$ cat src/rtl/vga_pkg.sv
// Shared definitions for the VGA console port: bus address map, STATUS
// register layout, output FSM state type and the STATUS packing helper.
package vga_pkg;

  localparam int unsigned DATA_WIDTH = 16;

  localparam logic [1:0] ADDR_DATA   = 2'd0;
  localparam logic [1:0] ADDR_STATUS = 2'd1;

  // Bit in a STATUS write that clears the sticky overflow flag
  localparam int unsigned CLR_OVF_BIT = 1;

  localparam int unsigned STAT_EMPTY     = 0;
  localparam int unsigned STAT_FULL      = 1;
  localparam int unsigned STAT_OVF       = 2;
  localparam int unsigned STAT_COUNT_LSB = 3;
  localparam int unsigned STAT_COUNT_W   = 5;

  typedef enum logic [1:0] {
    IDLE = 2'd0,
    HOLD = 2'd1,
    GAP  = 2'd2
  } state_t;

  function automatic logic [31:0] pack_status(
    input logic [STAT_COUNT_W-1:0] count,
    input logic                    overflow,
    input logic                    full,
    input logic                    empty
  );
    logic [31:0] s;
    s = '0;
    s[STAT_COUNT_LSB +: STAT_COUNT_W] = count;
    s[STAT_OVF]                       = overflow;
    s[STAT_FULL]                      = full;
    s[STAT_EMPTY]                     = empty;
    return s;
  endfunction

endpackage

$ cat src/rtl/vga_console_port_if.sv
// MMIO bus bundle between the SoC interconnect and the console port.
interface vga_console_port_if;

  logic        bus_sel;
  logic        bus_we;
  logic [1:0]  bus_addr;
  logic [31:0] bus_wdata;
  logic [31:0] bus_rdata;
  logic        bus_ready;

  modport master (
    output bus_sel, bus_we, bus_addr, bus_wdata,
    input  bus_rdata, bus_ready
  );

  modport slave (
    input  bus_sel, bus_we, bus_addr, bus_wdata,
    output bus_rdata, bus_ready
  );

endinterface

$ cat src/rtl/vga_console_port_sync_fifo.sv
// Single-clock circular FIFO. Head word is presented combinationally on
// rdata; push while full and pop while empty are ignored.
module sync_fifo #(
  parameter int unsigned DEPTH      = 16,
  parameter int unsigned DATA_WIDTH = 16
) (
  input  logic                    clk,
  input  logic                    rst,
  input  logic                    push,
  input  logic                    pop,
  input  logic [DATA_WIDTH-1:0]   wdata,
  output logic [DATA_WIDTH-1:0]   rdata,
  output logic                    full,
  output logic                    empty,
  output logic [$clog2(DEPTH):0]  count
);

  localparam int unsigned AW = $clog2(DEPTH);
  localparam int unsigned CW = AW + 1;

  logic [DATA_WIDTH-1:0] mem [DEPTH];
  logic [AW-1:0]         wr_ptr;
  logic [AW-1:0]         rd_ptr;
  logic                  do_push;
  logic                  do_pop;

  // Qualify requests with the current occupancy
  always_comb begin
    full    = (count == CW'(DEPTH));
    empty   = (count == '0);
    do_push = push && !full;
    do_pop  = pop && !empty;
    rdata   = mem[rd_ptr];
  end

  // Storage array; contents need no reset since count gates visibility
  always_ff @(posedge clk) begin
    if (do_push) begin
      mem[wr_ptr] <= wdata;
    end
  end

  // Pointers wrap naturally at DEPTH (power of two); count tracks occupancy
  always_ff @(posedge clk or posedge rst) begin
    if (rst) begin
      wr_ptr <= '0;
      rd_ptr <= '0;
      count  <= '0;
    end else begin
      if (do_push) begin
        wr_ptr <= wr_ptr + 1'b1;
      end
      if (do_pop) begin
        rd_ptr <= rd_ptr + 1'b1;
      end
      case ({do_push, do_pop})
        2'b10:   count <= count + 1'b1;
        2'b01:   count <= count - 1'b1;
        default: count <= count;
      endcase
    end
  end

endmodule

$ cat src/rtl/vga_console_port.sv
// CPU-side console port: buffers character words written over MMIO and
// replays them as paced dataWrite/dataReady strobes for the typewriter.
module vga_console_port #(
  parameter int unsigned DEPTH       = 16,
  parameter int unsigned HOLD_CYCLES = 4,
  parameter int unsigned GAP_CYCLES  = 4,
  parameter int unsigned DATA_WIDTH  = vga_pkg::DATA_WIDTH
) (
  input  logic                  clk_50m,
  input  logic                  rst,
  vga_console_port_if.slave     bus,
  output logic [DATA_WIDTH-1:0] dataWrite,
  output logic                  dataReady
);

  import vga_pkg::*;

  localparam int unsigned CW      = $clog2(DEPTH) + 1;
  localparam int unsigned CNT_MAX = (HOLD_CYCLES > GAP_CYCLES) ? HOLD_CYCLES : GAP_CYCLES;
  localparam int unsigned CNT_W   = $clog2(CNT_MAX) + 1;

  logic                  data_wr;
  logic                  status_wr;
  logic                  status_rd;
  logic                  push;
  logic                  pop;
  logic                  overflow;
  logic                  fifo_full;
  logic                  fifo_empty;
  logic [CW-1:0]         fifo_count;
  logic [DATA_WIDTH-1:0] fifo_head;

  state_t                state;
  state_t                state_n;
  logic [CNT_W-1:0]      cnt;
  logic [CNT_W-1:0]      cnt_n;

  // Bus access decode
  always_comb begin
    data_wr   = bus.bus_sel && bus.bus_we  && (bus.bus_addr == ADDR_DATA);
    status_wr = bus.bus_sel && bus.bus_we  && (bus.bus_addr == ADDR_STATUS);
    status_rd = bus.bus_sel && !bus.bus_we && (bus.bus_addr == ADDR_STATUS);
    push      = data_wr;
  end

  sync_fifo #(
    .DEPTH      (DEPTH),
    .DATA_WIDTH (DATA_WIDTH)
  ) u_fifo (
    .clk   (clk_50m),
    .rst   (rst),
    .push  (push),
    .pop   (pop),
    .wdata (bus.bus_wdata[DATA_WIDTH-1:0]),
    .rdata (fifo_head),
    .full  (fifo_full),
    .empty (fifo_empty),
    .count (fifo_count)
  );

  // Sticky overflow: set by a DATA write that finds the FIFO full (occupancy
  // before any same-cycle pop), cleared by software via STATUS
  always_ff @(posedge clk_50m or posedge rst) begin
    if (rst) begin
      overflow <= 1'b0;
    end else if (status_wr && bus.bus_wdata[CLR_OVF_BIT]) begin
      overflow <= 1'b0;
    end else if (data_wr && fifo_full) begin
      overflow <= 1'b1;
    end
  end

  // Registered ack and read data; every access completes one cycle later
  always_ff @(posedge clk_50m or posedge rst) begin
    if (rst) begin
      bus.bus_ready <= 1'b0;
      bus.bus_rdata <= '0;
    end else begin
      bus.bus_ready <= bus.bus_sel;
      if (status_rd) begin
        bus.bus_rdata <= pack_status(STAT_COUNT_W'(fifo_count), overflow,
                                     fifo_full, fifo_empty);
      end else begin
        bus.bus_rdata <= '0;
      end
    end
  end

  // Output pacing FSM: next state, counter and pop request
  always_comb begin
    state_n = state;
    cnt_n   = cnt;
    pop     = 1'b0;
    case (state)
      IDLE: begin
        if (!fifo_empty) begin
          pop     = 1'b1;
          cnt_n   = '0;
          state_n = HOLD;
        end
      end
      HOLD: begin
        if (cnt == CNT_W'(HOLD_CYCLES - 1)) begin
          cnt_n   = '0;
          state_n = GAP;
        end else begin
          cnt_n = cnt + 1'b1;
        end
      end
      GAP: begin
        if (cnt == CNT_W'(GAP_CYCLES - 1)) begin
          cnt_n   = '0;
          state_n = IDLE;
        end else begin
          cnt_n = cnt + 1'b1;
        end
      end
      default: begin
        cnt_n   = '0;
        state_n = IDLE;
      end
    endcase
  end

  // FSM registers; strobe is registered from the next state so it is
  // glitch-free and rises the cycle after the pop
  always_ff @(posedge clk_50m or posedge rst) begin
    if (rst) begin
      state     <= IDLE;
      cnt       <= '0;
      dataWrite <= '0;
      dataReady <= 1'b0;
    end else begin
      state     <= state_n;
      cnt       <= cnt_n;
      dataReady <= (state_n == HOLD);
      if (pop) begin
        dataWrite <= fifo_head;
      end
    end
  end

endmodule
$ cat src/flat_wrapper.sv
// flat-port wrapper written by rule: the top's interface ports become plain ports
module vga_console_port_flat import vga_pkg::*;
#(
  parameter int unsigned DEPTH       = 16,
  parameter int unsigned HOLD_CYCLES = 4,
  parameter int unsigned GAP_CYCLES  = 4,
  parameter int unsigned DATA_WIDTH  = vga_pkg::DATA_WIDTH
)
  (clk_50m, rst, dataWrite, dataReady, bus_bus_sel, bus_bus_we, bus_bus_addr, bus_bus_wdata, bus_bus_rdata, bus_bus_ready);
  vga_console_port_if bus_i ();
  input  logic clk_50m;
  input  logic rst;
  output logic [DATA_WIDTH-1:0] dataWrite;
  output logic dataReady;
  input wire logic [$bits(bus_i.bus_sel)-1:0] bus_bus_sel;
  input wire logic [$bits(bus_i.bus_we)-1:0] bus_bus_we;
  input wire logic [$bits(bus_i.bus_addr)-1:0] bus_bus_addr;
  input wire logic [$bits(bus_i.bus_wdata)-1:0] bus_bus_wdata;
  output wire logic [$bits(bus_i.bus_rdata)-1:0] bus_bus_rdata;
  output wire logic [$bits(bus_i.bus_ready)-1:0] bus_bus_ready;
  assign bus_i.bus_sel = bus_bus_sel;
  assign bus_i.bus_we = bus_bus_we;
  assign bus_i.bus_addr = bus_bus_addr;
  assign bus_i.bus_wdata = bus_bus_wdata;
  assign bus_bus_rdata = bus_i.bus_rdata;
  assign bus_bus_ready = bus_i.bus_ready;
  vga_console_port #(.DEPTH(DEPTH), .HOLD_CYCLES(HOLD_CYCLES), .GAP_CYCLES(GAP_CYCLES), .DATA_WIDTH(DATA_WIDTH)) u_core (.clk_50m(clk_50m), .rst(rst), .bus(bus_i), .dataWrite(dataWrite), .dataReady(dataReady));
endmodule
$ cat config.mk
export PLATFORM = asap7
export DESIGN_NAME = vga_console_port_flat
export DESIGN_NICKNAME = d
export VERILOG_FILES = /design/src/rtl/vga_pkg.sv /design/src/rtl/vga_console_port_if.sv /design/src/rtl/vga_console_port_sync_fifo.sv /design/src/rtl/vga_console_port.sv /design/src/flat_wrapper.sv
export SDC_FILE = /design/constraint.sdc
export NUM_CORES = 1
export LEC_CHECK = 0
export BUFFER_PORTS_ARGS = -buffer_cell BUFx2_ASAP7_75t_R
export CAP_MARGIN = 10
export CORE_MARGIN = 1
export CORE_UTILIZATION = 60
export CORNER = TC
export CTS_CLUSTER_DIAMETER = 50
export CTS_CLUSTER_SIZE = 20
export DETAILED_ROUTE_END_ITERATION = 7
export PLACE_DENSITY = 0.8
export SLEW_MARGIN = 30
export SYNTH_ARGS = -nofsm -noshare
export SYNTH_HDL_FRONTEND = slang
export SYNTH_HIERARCHICAL = 1
export SYNTH_MINIMUM_KEEP_SIZE = 0
export SYNTH_SLANG_ARGS = --single-unit
$ cat constraint.sdc
# times in ps, capacitances in fF
create_clock -name clk_50m -period 630 [get_ports clk_50m]
set_clock_uncertainty 15 [all_clocks]
set_input_delay 157.5 -clock clk_50m [delete_from_list [all_inputs] [get_ports clk_50m]]
set_output_delay 157.5 -clock clk_50m [all_outputs]
set_load 2 [all_outputs]
# [Word-level counts from Yosys, hierarchy flattened]
# Memories as Yosys holds them, arrays and structs flattened. A register that Yosys moved wholly into a read port is not among the register bits.
# Index checks and enable logic that the tools add are counted.
[word_totals] romBits=0 mem_bits_rw=256 n_memories=1 register_bits=29 latch_bits=0 input_bits=38 output_inout_bits=50 elab_cells=57
[memory_table] name="u_core.u_fifo.mem" depth=16 word_bits=16 read_ports=1 rd_clocked_by_memory_dff=1 write_ports=1 line_no="vga_console_port_sync_fifo.sv:21" text="logic [DATA_WIDTH-1:0] mem [DEPTH];"
[op_classes] n_eq_ne=9 multipliers=0 order_cmp=0 addsub=5 div=0 bitwise_logic=0 n_mux=15 shifts=0 reduce_logical=18
[ops] operator="one-hot mux 5 bit (2 select lines)" count=1
[ops] operator="logical AND 1 bit" count=9
[ops] operator="adder 4 x 1 -> 4 bit, second input constant" count=2
[ops] operator="equality test 2 x 1 -> 1 bit, second input constant" count=4
[ops] operator="2-to-1 mux 8 bit" count=1
[ops] operator="2-to-1 mux 1 bit" count=6
[ops] operator="2-to-1 mux 2 bit" count=3
[ops] operator="2-to-1 mux 3 bit" count=2
[ops] operator="one-hot mux 2 bit (3 select lines)" count=1
[ops] operator="one-hot mux 3 bit (2 select lines)" count=1
[ops] operator="adder 5 x 1 -> 5 bit, second input constant" count=1
[ops] operator="equality test 5 bit, second input constant" count=1
[ops] operator="zero test 5 bit" count=1
[ops] operator="subtractor 5 x 1 -> 5 bit, second input constant" count=1
[ops] operator="equality test 2 bit, second input constant" count=2
[ops] operator="zero test 2 bit" count=2
[ops] operator="nonzero test 2 bit" count=2
[ops] operator="adder 3 x 1 -> 3 bit, second input constant" count=1
[ops] operator="equality test 3 x 2 -> 1 bit, second input constant" count=1
[ops] operator="zero test 1 bit" count=3
[ops] operator="!= test 2 bit, second input constant" count=1
[ops] operator="OR reduction 2 bit" count=1

# [Longest topological paths before layout]
# Gate-level depths: netlist (run 1).
[logic_depth] ltp_word=6 depth_mapped=16 ltp_nobuf=14

# [Hierarchy]
# Netlist (run 1), hierarchy kept.
[by_module_without_submodules] module="sync_fifo" cells_per_inst=1582 area_each_um2=188.286 seq_area_each_um2=79.578 instances=1
[by_module_without_submodules] module="vga_console_port" cells_per_inst=161 area_each_um2=22.322 seq_area_each_um2=11.751 instances=1

# [Least setup slack after synthesis (run 1)]
# OpenSTA, ideal clock, no wires.
[synth_path] path_kind="register to register" from="reg u_core.u_fifo.count[2]" to="reg u_core.u_fifo.count[2]" path_stages_with_launch=16 setup_slack_ps=67.8 required_time_ps=593.5 n_path_buf=2 synth_period_minus_slack_ps=562.2 arrival_time_ps=525.7 setup_time_ps=21.5 path_cell_list="DFFASRHQNx1 AND4x1 BUFx3 AND2x2 OR3x2 INVx4 BUFx12f INVx1 AO21x1 AOI21x1 FAx1 INVx1 FAx1 INVx1 AND5x1 AO221x1"
[synth_between] elab_chain_len=6 elab_cells_between_ends=14 cone_classes="2 x add/sub; 3 x eq/ne; 3 x mux; 6 x reduce/logical"
[synth_lines] element="start, declared" line_no="vga_console_port_sync_fifo.sv:15" text="output logic [$clog2(DEPTH):0] count"
[synth_lines] element="start signal, assigned" line_no="vga_console_port_sync_fifo.sv:57" text="2'b10: count <= count + 1'b1;"
[synth_lines] element="start signal, assigned" line_no="vga_console_port_sync_fifo.sv:58" text="2'b01: count <= count - 1'b1;"
[synth_lines] element="start signal, assigned" line_no="vga_console_port_sync_fifo.sv:59" text="default: count <= count;"
[synth_lines] element="zero test 5 bit (*)" line_no="vga_console_port_sync_fifo.sv:30" text="empty = (count == '0);"
[synth_lines] element="named net u_core.fifo_empty" line_no="vga_console_port.sv:29" text="logic fifo_empty;"
[synth_lines] element="2-to-1 mux 1 bit (*)" line_no="vga_console_port.sv:96" text="if (!fifo_empty) begin"
[synth_lines] element="2-to-1 mux 1 bit (*)" line_no="vga_console_port.sv:94" text="case (state)"
[synth_lines] element="named net u_core.pop" line_no="vga_console_port.sv:26" text="logic pop;"
[synth_lines] element="logical AND 1 bit (*)" line_no="vga_console_port_sync_fifo.sv:32" text="do_pop = pop && !empty;"
[synth_lines] element="equality test 2 x 1 -> 1 bit / equality test 2 bit (equally long branches)" line_no="vga_console_port_sync_fifo.sv:56" text="case ({do_push, do_pop})"
[synth_lines] element="one-hot mux 5 bit (2 select lines) / nonzero test 2 bit (equally long branches)"
# The timed path passes the listed nets; every way through them passes the cells marked *.
# A chain may end at the register's enable or synchronous reset.

# [Final worst setup path (run 1)]
[layout_path] from="reg u_core.u_fifo.count[3]" to="reg u_core.u_fifo.count[2]"
[layout_between] elab_chain_len=6 elab_cells_between_ends=12 cone_classes="3 x eq/ne; 3 x mux; 6 x reduce/logical"
[layout_lines] element="zero test 5 bit (*)" line_no="vga_console_port_sync_fifo.sv:30"
[layout_lines] element="named net u_core.fifo_empty" line_no="vga_console_port.sv:29"
[layout_lines] element="2-to-1 mux 1 bit" line_no="vga_console_port.sv:96"
[layout_lines] element="2-to-1 mux 1 bit" line_no="vga_console_port.sv:94"
[layout_lines] element="logical AND 1 bit (*)" line_no="vga_console_port_sync_fifo.sv:32"
[layout_lines] element="equality test 2 x 1 -> 1 bit / equality test 2 bit (equally long branches)" line_no="vga_console_port_sync_fifo.sv:56"
[layout_lines] element="one-hot mux 5 bit (2 select lines) / nonzero test 2 bit (equally long branches)"
# Marked as above.

==> results.json, run 1 <==
{
  "wl_per_cell_um": 2.34,
  "min_period_ps": 594,
  "m2_usage": 0.292,
  "yosys_warnings": 34,
  "cts_tree": "built",
  "drt-pass1-iter-count": 4,
  "fin_area_um2": 216,
  "cts_made_buffers": 18,
  "die_w_um": 20.7,
  "setup_slack_ps": 36.1,
  "cts_resized": 0,
  "core_um2": 348,
  "p_per_area_nw_per_um2": 10100,
  "io_pins": 88,
  "clock-sinks": 300,
  "vias_per_cell": 7.89,
  "rows": 69,
  "slew_viol_final": 0,
  "area_growth_pct": 2.73,
  "nNetsFinal": 1794,
  "p_total_mw": 2.18,
  "finalCritPeriodShare": 0.943,
  "finalNonFillerCells": 1896,
  "fmax_mhz": 1680,
  "clkTransAtPathRegs_ps": 26,
  "hold_viol": 0,
  "insertedDiodeCount": 0,
  "clock_latency_ps": 98,
  "synth_area_per_cell_um2": 0.121,
  "synth-seq-cells": 300,
  "syn_area_um2": 211,
  "port_buffers": 47,
  "grt_overflow": 0,
  "htreeDepth": 1,
  "status": "completed",
  "cp_max_fo": 23,
  "leakage_nw": 191,
  "die_h_um": 20.7,
  "end_kind": "register",
  "m4_usage": 0.0234,
  "drtAntennaViolNets": 0,
  "pre_cts_slack_ps": 47.1,
  "grt_pass1_vias": 13200,
  "place.gp.congestion": 0.577,
  "rsz0062_at_grt": "false",
  "ys_seq_area_frac": 0.434,
  "postCtsSetupRepairBufs": 0,
  "synth_cell_type_count": 39,
  "slew_headroom": 0.334,
  "wl_um": 4430,
  "worst_pin_slew_ps": 213,
  "start_util": 0.605,
  "crit_arrival_ps": 656,
  "multiInputGateArea_um2": 92.9,
  "drc": 0,
  "whs_ps": 46.2,
  "first_iter_violations": 568,
  "grt_pass1_wl_um": 6760,
  "vdd_drop_max_mv": 4.27,
  "dpl_cell_area_um2": 212,
  "via_count": 15000,
  "hold_path_class": "reg -> reg",
  "placedCellCount": 1870,
  "dp_hpwl_um": 2810,
  "setup_viol": 0,
  "n_fill_cell": 1816,
  "drive_gt1_frac": 0.209,
  "synth_cells": 1743,
  "drv_cap": 0,
  "track_usage": 0.120,
  "grt_max_degree": 68,
  "top_usage_layer": "M2",
  "crit_required_ps": 692,
  "cp-start-kind": "register",
  "path_class": "reg -> reg",
  "regArea_um2": 91.3,
  "die_area_um2": 430,
  "holdBufCountCts": 0,
  "tns_ps": 0,
  "grtUsagem3": 0.250,
  "post-route-util": 0.622,
  "clockRootBuffer": "BUFx4",
  "cts_buffer_depth": 3
}
==> layout by cell type (no fill, tap or decap), types with 23 or more instances in the layout <==
cell type    count
INVx1          306
AND3x1         264
AO21x1         262
DFFHQNx1       256
NAND2x1        152
OA211x2        132
BUFx2           52
DFFASRHQNx1     44
TIEHIx1         44
AND2x2          33
OA33x2          32
BUFx3           29
TIELOx1         24
OR2x2           23
==> final timing paths <==
check / to / cells after the start / from / slack, ps
hold / removal: u_core/overflow$_DFFE_PP0P_ / 1 / u_core/overflow$_DFFE_PP0P_ / 46
min in group asynchronous: u_core/bus.bus_rdata[7]$_DFF_PP0_ / 2 / rst / 71
max in group asynchronous: u_core/dataWrite[12]$_DFFE_PP0P_ / 2 / rst / 491
setup reg to reg: u_core/u_fifo/count[2]$_DFFE_PP0P_ / 13 / u_core/u_fifo/count[3]$_DFFE_PP0P_ / 36
hold reg to reg: u_core/overflow$_DFFE_PP0P_ / 1 / u_core/overflow$_DFFE_PP0P_ / 46
setup / recovery: u_core/u_fifo/count[2]$_DFFE_PP0P_ / 13 / u_core/u_fifo/count[3]$_DFFE_PP0P_ / 36
==> report_power, final <==
group | switching (mW) | total [mW] | internal, mW
logic | 0.514 | 0.990 | 0.476
registers | 0.0959 | 0.921 | 0.825
clock network | 0.170 | 0.273 | 0.103
==> registers in the layout, summed over array words and instances (netlist names) <==
register              flops
u_core/bus.bus_rdata      8
u_core/u_fifo/count       5
u_core/bus.bus_ready      1
u_core/u_fifo/mem       256
u_core/overflow           1
u_core/state              2
u_core/cnt                3
u_core/u_fifo/wr_ptr      4
u_core/u_fifo/rd_ptr      4
u_core/dataWrite         16
==> worst max-delay path: stages (launching register included) <==
cell and delay, ps:
DFFASRHQNx1 81, AND4x1 41, AND2x2 30, OR3x2 46
INVx4 33, INVx1 34, AO21x1 40, AOI21x1 27
FAx1 45, INVx1 23, FAx1 74, INVx1 17
AND5x1 41, AO221x1 21
==> cells by family (layout without fill, tap and decap cells) <==
kind of cell | Yosys count | after routing | share of synthesized area
flops | 300 | 300 | 0.434
fa+ha+maj | 2 | 2 | 0.00194
compound gates | 458 | 458 | 0.223
simple gates | 498 | 498 | 0.208
xor+xnor | 10 | 10 | 0.00762
other cells | 3 | 68 | 0.000623
buf+inv | 472 | 422 | 0.124
==> routing by layer <==
| metal | part of all wire | wire, um | vias up |
|---|---|---|---|
| M7 | 0 | 0 | - |
| M6 | 0 | 0 | 0 |
| M5 | 0.017 | 75 | 0 |
| M4 | 0.13 | 561 | 87 |
| M3 | 0.49 | 2150 | 1144 |
| M2 | 0.37 | 1640 | 8033 |
| M1 | - | - | 5704 |
==> Yosys cell counts (all sizes together) <==
master     count  area share
AND2          33       0.014
AND3         264        0.11
AND4           8      0.0039
AND5           2      0.0011
AO21         262        0.11
AO211          1      0.0011
AO221          2      0.0014
AO31           1      0.0011
AOI21          4      0.0022
AOI211         3      0.0025
BUF          161       0.059
DFFASRHQN     44       0.079
DFFHQN       256        0.35
FA             2      0.0019
INV          311       0.065
NAND2        152       0.063
NAND3          1     0.00076
NOR2           5      0.0021
OA21          18      0.0087
OA211        132       0.073
OA221          1      0.0011
OA33          32       0.022
OAI21          1     0.00055
OAI22          1     0.00069
OR2           23      0.0096
OR3            7      0.0030
OR4            3      0.0015
TIEHI          2     0.00042
TIELO          1     0.00021
XNOR2          7      0.0053
XOR2           3      0.0023
==> area by class of cell <==
type,count,share of cell area
inverters,311,0.0637
clock buffers,24,0.0160
tie cells,68,0.0137
repair buffers,87,0.0362
flip-flops and latches,300,0.422
well taps,138,0.0186
multi-input cells,968,0.430
Power figures use the tool's default switching activity.
==> run 2: changes to the inputs <==
- PLACE_DENSITY: 0.8 -> 0.81
==> results.json, run 2 (synthesized netlist as in run 1, its figures left out) <==
{
  "regToRegSetupSlack_ps": 42,
  "port_buffers": 47,
  "grt_pass1_wl_um": 6650,
  "grt_max_degree": 68,
  "rsz0062_at_grt": "false",
  "drtAntennaViolNets": 0,
  "core_um2": 348,
  "crit_required_ps": 698,
  "p_total_mw": 2.18,
  "wl_per_cell_um": 2.31,
  "largest_reg_flops": 256,
  "fin_area_um2": 215,
  "holdBufCountCts": 0,
  "leakage_nw": 188,
  "area_growth_pct": 2.30,
  "clkTransAtPathRegs_ps": 24,
  "final_common_cell": "INVx1",
  "slew_viol_final": 0,
  "end_kind": "register",
  "worst_pin_slew_ps": 176,
  "seq_power_share": 0.421,
  "clockRootBuffer": "BUFx4",
  "drc": 0,
  "die_h_um": 20.7,
  "r2r_start": "u_core/u_fifo/count[2]$_DFFE_PP0P_",
  "track_usage": 0.117,
  "reg_top3": "u_core/u_fifo/mem: 256 flops, u_core/dataWrite: 16 flops, u_core/bus.bus_rdata: 8 flops",
  "power_frac_clock": 0.124,
  "cts_resized": 0,
  "final_cell_mix": "306 x INVx1, 264 x AND3x1, 262 x AO21x1, 256 x DFFHQNx1, 152 x NAND2x1",
  "drt-pass1-iter-count": 4,
  "regMostFlops": "u_core/u_fifo/mem",
  "min_period_ps": 588,
  "crit_arrival_ps": 656,
  "status": "completed",
  "min_to": "u_core/cnt[2]$_DFFE_PP0P_",
  "cts_buffer_depth": 3,
  "grt_overflow": 0,
  "finalCritPeriodShare": 0.934,
  "power_switching_uw": 778,
  "clock_latency_ps": 97,
  "cts_made_buffers": 18,
  "rows": 69,
  "first_iter_violations": 555,
  "multiInputGateArea_um2": 92.9,
  "p_per_area_nw_per_um2": 10100,
  "hold_path_class": "reg -> reg",
  "place.gp.congestion": 0.576,
  "vdd_drop_max_mv": 3.53,
  "nNetsFinal": 1786,
  "regArea_um2": 91.3,
  "setup_viol": 0,
  "dp_hpwl_um": 2750,
  "via_count": 14900,
  "grt_pass1_vias": 13100,
  "internal_power_mw": 1.40,
  "htreeDepth": 1,
  "rr_endpoint": "u_core/u_fifo/count[2]$_DFFE_PP0P_",
  "die_area_um2": 430,
  "hold-path-cell-count": 1,
  "cts_tree": "built",
  "n_fill_cell": 1819,
  "postCtsSetupRepairBufs": 0,
  "drv_cap": 0,
  "die_w_um": 20.7,
  "tns_ps": 0,
  "insertedDiodeCount": 0,
  "hold_start": "u_core/cnt[2]$_DFFE_PP0P_",
  "cp_max_fo": 23,
  "vias_per_cell": 7.89,
  "slew_headroom": 0.449,
  "start_util": 0.605,
  "fmax_mhz": 1700,
  "swShare": 0.357,
  "dpl_cell_area_um2": 212,
  "ff2ff_path_depth": 13,
  "clock-sinks": 300,
  "cp-start-kind": "register",
  "comb_power_share": 0.455,
  "io_pins": 88,
  "drive_gt1_frac": 0.205,
  "wl_um": 4360,
  "whs_ps": 46.1,
  "path_class": "reg -> reg",
  "hold_viol": 0
}
==> run 2: worst max path at each step <==
stage | start | end | slack (ps) | cells after the start
CTS | u_core/u_fifo/count[2]$_DFFE_PP0P_ | u_core/u_fifo/count[2]$_DFFE_PP0P_ | 49 | 13
finish | u_core/u_fifo/count[2]$_DFFE_PP0P_ | u_core/u_fifo/count[2]$_DFFE_PP0P_ | 42 | 13
global placement | u_core/u_fifo/count[2]$_DFFE_PP0P_ | u_core/u_fifo/count[2]$_DFFE_PP0P_ | 60 | 13
global route | u_core/u_fifo/count[2]$_DFFE_PP0P_ | u_core/u_fifo/count[2]$_DFFE_PP0P_ | 21 | 13
floorplan | u_core/u_fifo/count[2]$_DFFE_PP0P_ | u_core/u_fifo/count[2]$_DFFE_PP0P_ | 68 | 15
detailed placement | u_core/u_fifo/count[2]$_DFFE_PP0P_ | u_core/u_fifo/count[2]$_DFFE_PP0P_ | 48 | 13
==> run 2: worst max-delay path, cell delays in order (launching register included) <==
cell,delay (ps)
DFFASRHQNx1,81
AND4x1,41
AND2x2,30
OR3x2,44
INVx4,33
INVx1,35
AO21x1,40
AOI21x1,28
FAx1,45
INVx1,22
FAx1,70
INVx1,17
AND5x1,42
AO221x1,22
==> run 2: final cells by class <==
| class | instances | share of cell area |
|---|---|---|
| well taps | 138 | 0.0187 |
| repair buffers | 79 | 0.0324 |
| clock buffers | 23 | 0.0158 |
| inverters | 311 | 0.0640 |
| multi-input cells | 968 | 0.431 |
| tie cells | 68 | 0.0138 |
| flip-flops and latches | 300 | 0.424 |
==> run 2: power by group through the flow <==
stage	combinational [mW]	sequential (mW)	clock, mW
after detailed placement	0.977	0.943	0
final	0.992	0.918	0.271
after global routing	1.03	0.926	0.284
after CTS	0.981	0.918	0.269
after floorplan	0.880	0.922	0
after global placement	0.959	0.946	0
==> run 2: through the flow <==
stage	std cells	setup slack, ps	utilization
after floorplan	1808	67.8	-
after global placement	1862	60.5	0.608
after detailed placement	1864	48.4	0.609
after CTS	1887	49.0	0.619
after global routing	1887	21.4	0.619
final	1887	41.5	0.619
==> run 2: layer usage <==
layer / wire length [um] / GRT usage / share of wire
M2: 1650 / 0.295 / 0.38
M3: 2100 / 0.239 / 0.48
M4: 513 / 0.0183 / 0.12
M5: 97 / 0.0178 / 0.022
M6: 0 / 0 / 0
M7: 0 / 0 / 0
==> run 3: changes to the inputs <==
- PLACE_DENSITY: 0.81 -> not set
- PLACE_DENSITY_LB_ADDON: not set -> 0.12
==> results.json, run 3 (synthesized netlist as in run 1, its figures left out) <==
{
  "n_fill_cell": 1930,
  "start_util": 0.605,
  "slew_viol_final": 0,
  "clock_latency_ps": 97,
  "crit_arrival_ps": 622,
  "final_common_cell": "INVx1",
  "min_period_ps": 555,
  "place.gp.congestion": 0.566,
  "reg_top3": "u_core/u_fifo/mem: 256 flops, u_core/dataWrite: 16 flops, u_core/bus.bus_rdata: 8 flops",
  "rsz0062_at_grt": "false",
  "area_growth_pct": 3.02,
  "grt_max_degree": 164,
  "die_area_um2": 430,
  "grt_pass1_vias": 13100,
  "drc": 0,
  "grt_overflow": 0,
  "die_w_um": 20.7,
  "hold_path_class": "reg -> reg",
  "regMostFlops": "u_core/u_fifo/mem",
  "port_buffers": 47,
  "core_um2": 348,
  "nNetsFinal": 1789,
  "cts_buffer_depth": 3,
  "hold_viol": 0,
  "p_total_mw": 2.21,
  "tns_ps": 0,
  "regArea_um2": 91.3,
  "leakage_nw": 192,
  "cp_slowest_cell": "DFFASRHQNx1",
  "clkTransAtPathRegs_ps": 23,
  "vias_per_cell": 8.01,
  "slew_headroom": 0.421,
  "track_usage": 0.129,
  "first_iter_violations": 526,
  "whs_ps": 46.4,
  "cts_resized": 0,
  "io_pins": 88,
  "max_stage_delay_ps": 80,
  "cts_made_buffers": 18,
  "clock-sinks": 300,
  "insertedDiodeCount": 0,
  "end_kind": "register",
  "vdd_drop_max_mv": 4.18,
  "postCtsSetupRepairBufs": 0,
  "path_class": "reg -> reg",
  "die_h_um": 20.7,
  "placedCellCount": 1865,
  "largest_reg_flops": 256,
  "drive_gt1_frac": 0.207,
  "multiInputGateArea_um2": 92.9,
  "finalCritPeriodShare": 0.882,
  "drv_cap": 0,
  "cp-start-kind": "register",
  "wl_um": 4760,
  "final_cell_mix": "306 x INVx1, 264 x AND3x1, 262 x AO21x1, 256 x DFFHQNx1, 152 x NAND2x1",
  "drtAntennaViolNets": 0,
  "cts_tree": "built",
  "setup_viol": 0,
  "p_per_area_nw_per_um2": 10200,
  "holdBufCountCts": 0,
  "path_cells": "AND4x1 > AND2x2 > OR3x2 > INVx4 > INVx1 > AO21x1 > AOI21x1 > FAx1 > INVx1 > FAx1 > INVx1 > AND5x1 > AO221x1",
  "crit_required_ps": 697,
  "wl_per_cell_um": 2.52,
  "path_common_cell": "INVx1",
  "rows": 69,
  "status": "completed",
  "dp_hpwl_um": 2750,
  "worst_pin_slew_ps": 185,
  "grt_pass1_wl_um": 7110,
  "cp_max_fo": 17,
  "clockRootBuffer": "BUFx4",
  "fmax_mhz": 1800,
  "via_count": 15100,
  "drt-pass1-iter-count": 4,
  "htreeDepth": 1,
  "finalNonFillerCells": 1890
}
## run 3: per-layer routing
layer	part of all wire	routed length, um	global-route usage	vias to the layer above
M1	-	-	-	5693
M2	0.37	1780	0.319	8248
M3	0.49	2340	0.268	1108
M4	0.12	556	0.0214	89
M5	0.017	83	0.0184	2
M6	0.00063	3	0	0
M7	0	0	0	-
## run 3: stage by stage
step	cell area (um2)	setup WS, ps	util
2_1_floorplan	213	67.8	-
3_3_place_gp	212	80.8	0.610
3_5_place_dp	213	76.9	0.611
4_1_cts	216	76.7	0.621
5_1_grt	217	56.3	0.623
6_report	217	74.6	0.623
## run 3: worst paths after layout
path	start	to	slack, ps	cells past startpoint
max	u_core/u_fifo/count[2]$_DFFE_PP0P_	u_core/u_fifo/count[2]$_DFFE_PP0P_	75	13
min	u_core/overflow$_DFFE_PP0P_	u_core/overflow$_DFFE_PP0P_	46	1
max reg2reg	u_core/u_fifo/count[2]$_DFFE_PP0P_	u_core/u_fifo/count[2]$_DFFE_PP0P_	75	13
min reg2reg	u_core/overflow$_DFFE_PP0P_	u_core/overflow$_DFFE_PP0P_	46	1
max in group asynchronous	rst	u_core/dataWrite[2]$_DFFE_PP0P_	487	2
min in group asynchronous	rst	u_core/dataWrite[8]$_DFFE_PP0P_	71	2
## run 3: cell type report
type | instances | share of cell area
multi-input combinational | 968 | 0.428
sequential | 300 | 0.421
inverter | 311 | 0.0636
timing repair buffer | 82 | 0.0392
tap | 138 | 0.0185
clock buffer | 23 | 0.0157
tie | 68 | 0.0137
## run 3: power by group
part | switching [mW] | internal (mW)
clock network | 0.172 | 0.102
registers | 0.0895 | 0.825
logic | 0.527 | 0.494
total | 0.789 | 1.42
## run 3: critical path: cells and delay by family, from the launching register on
family	cells	cell delay (ps)
compound gates	3	91
fa+ha+maj	2	117
simple gates	4	159
buf+inv	4	73
flops	1	80
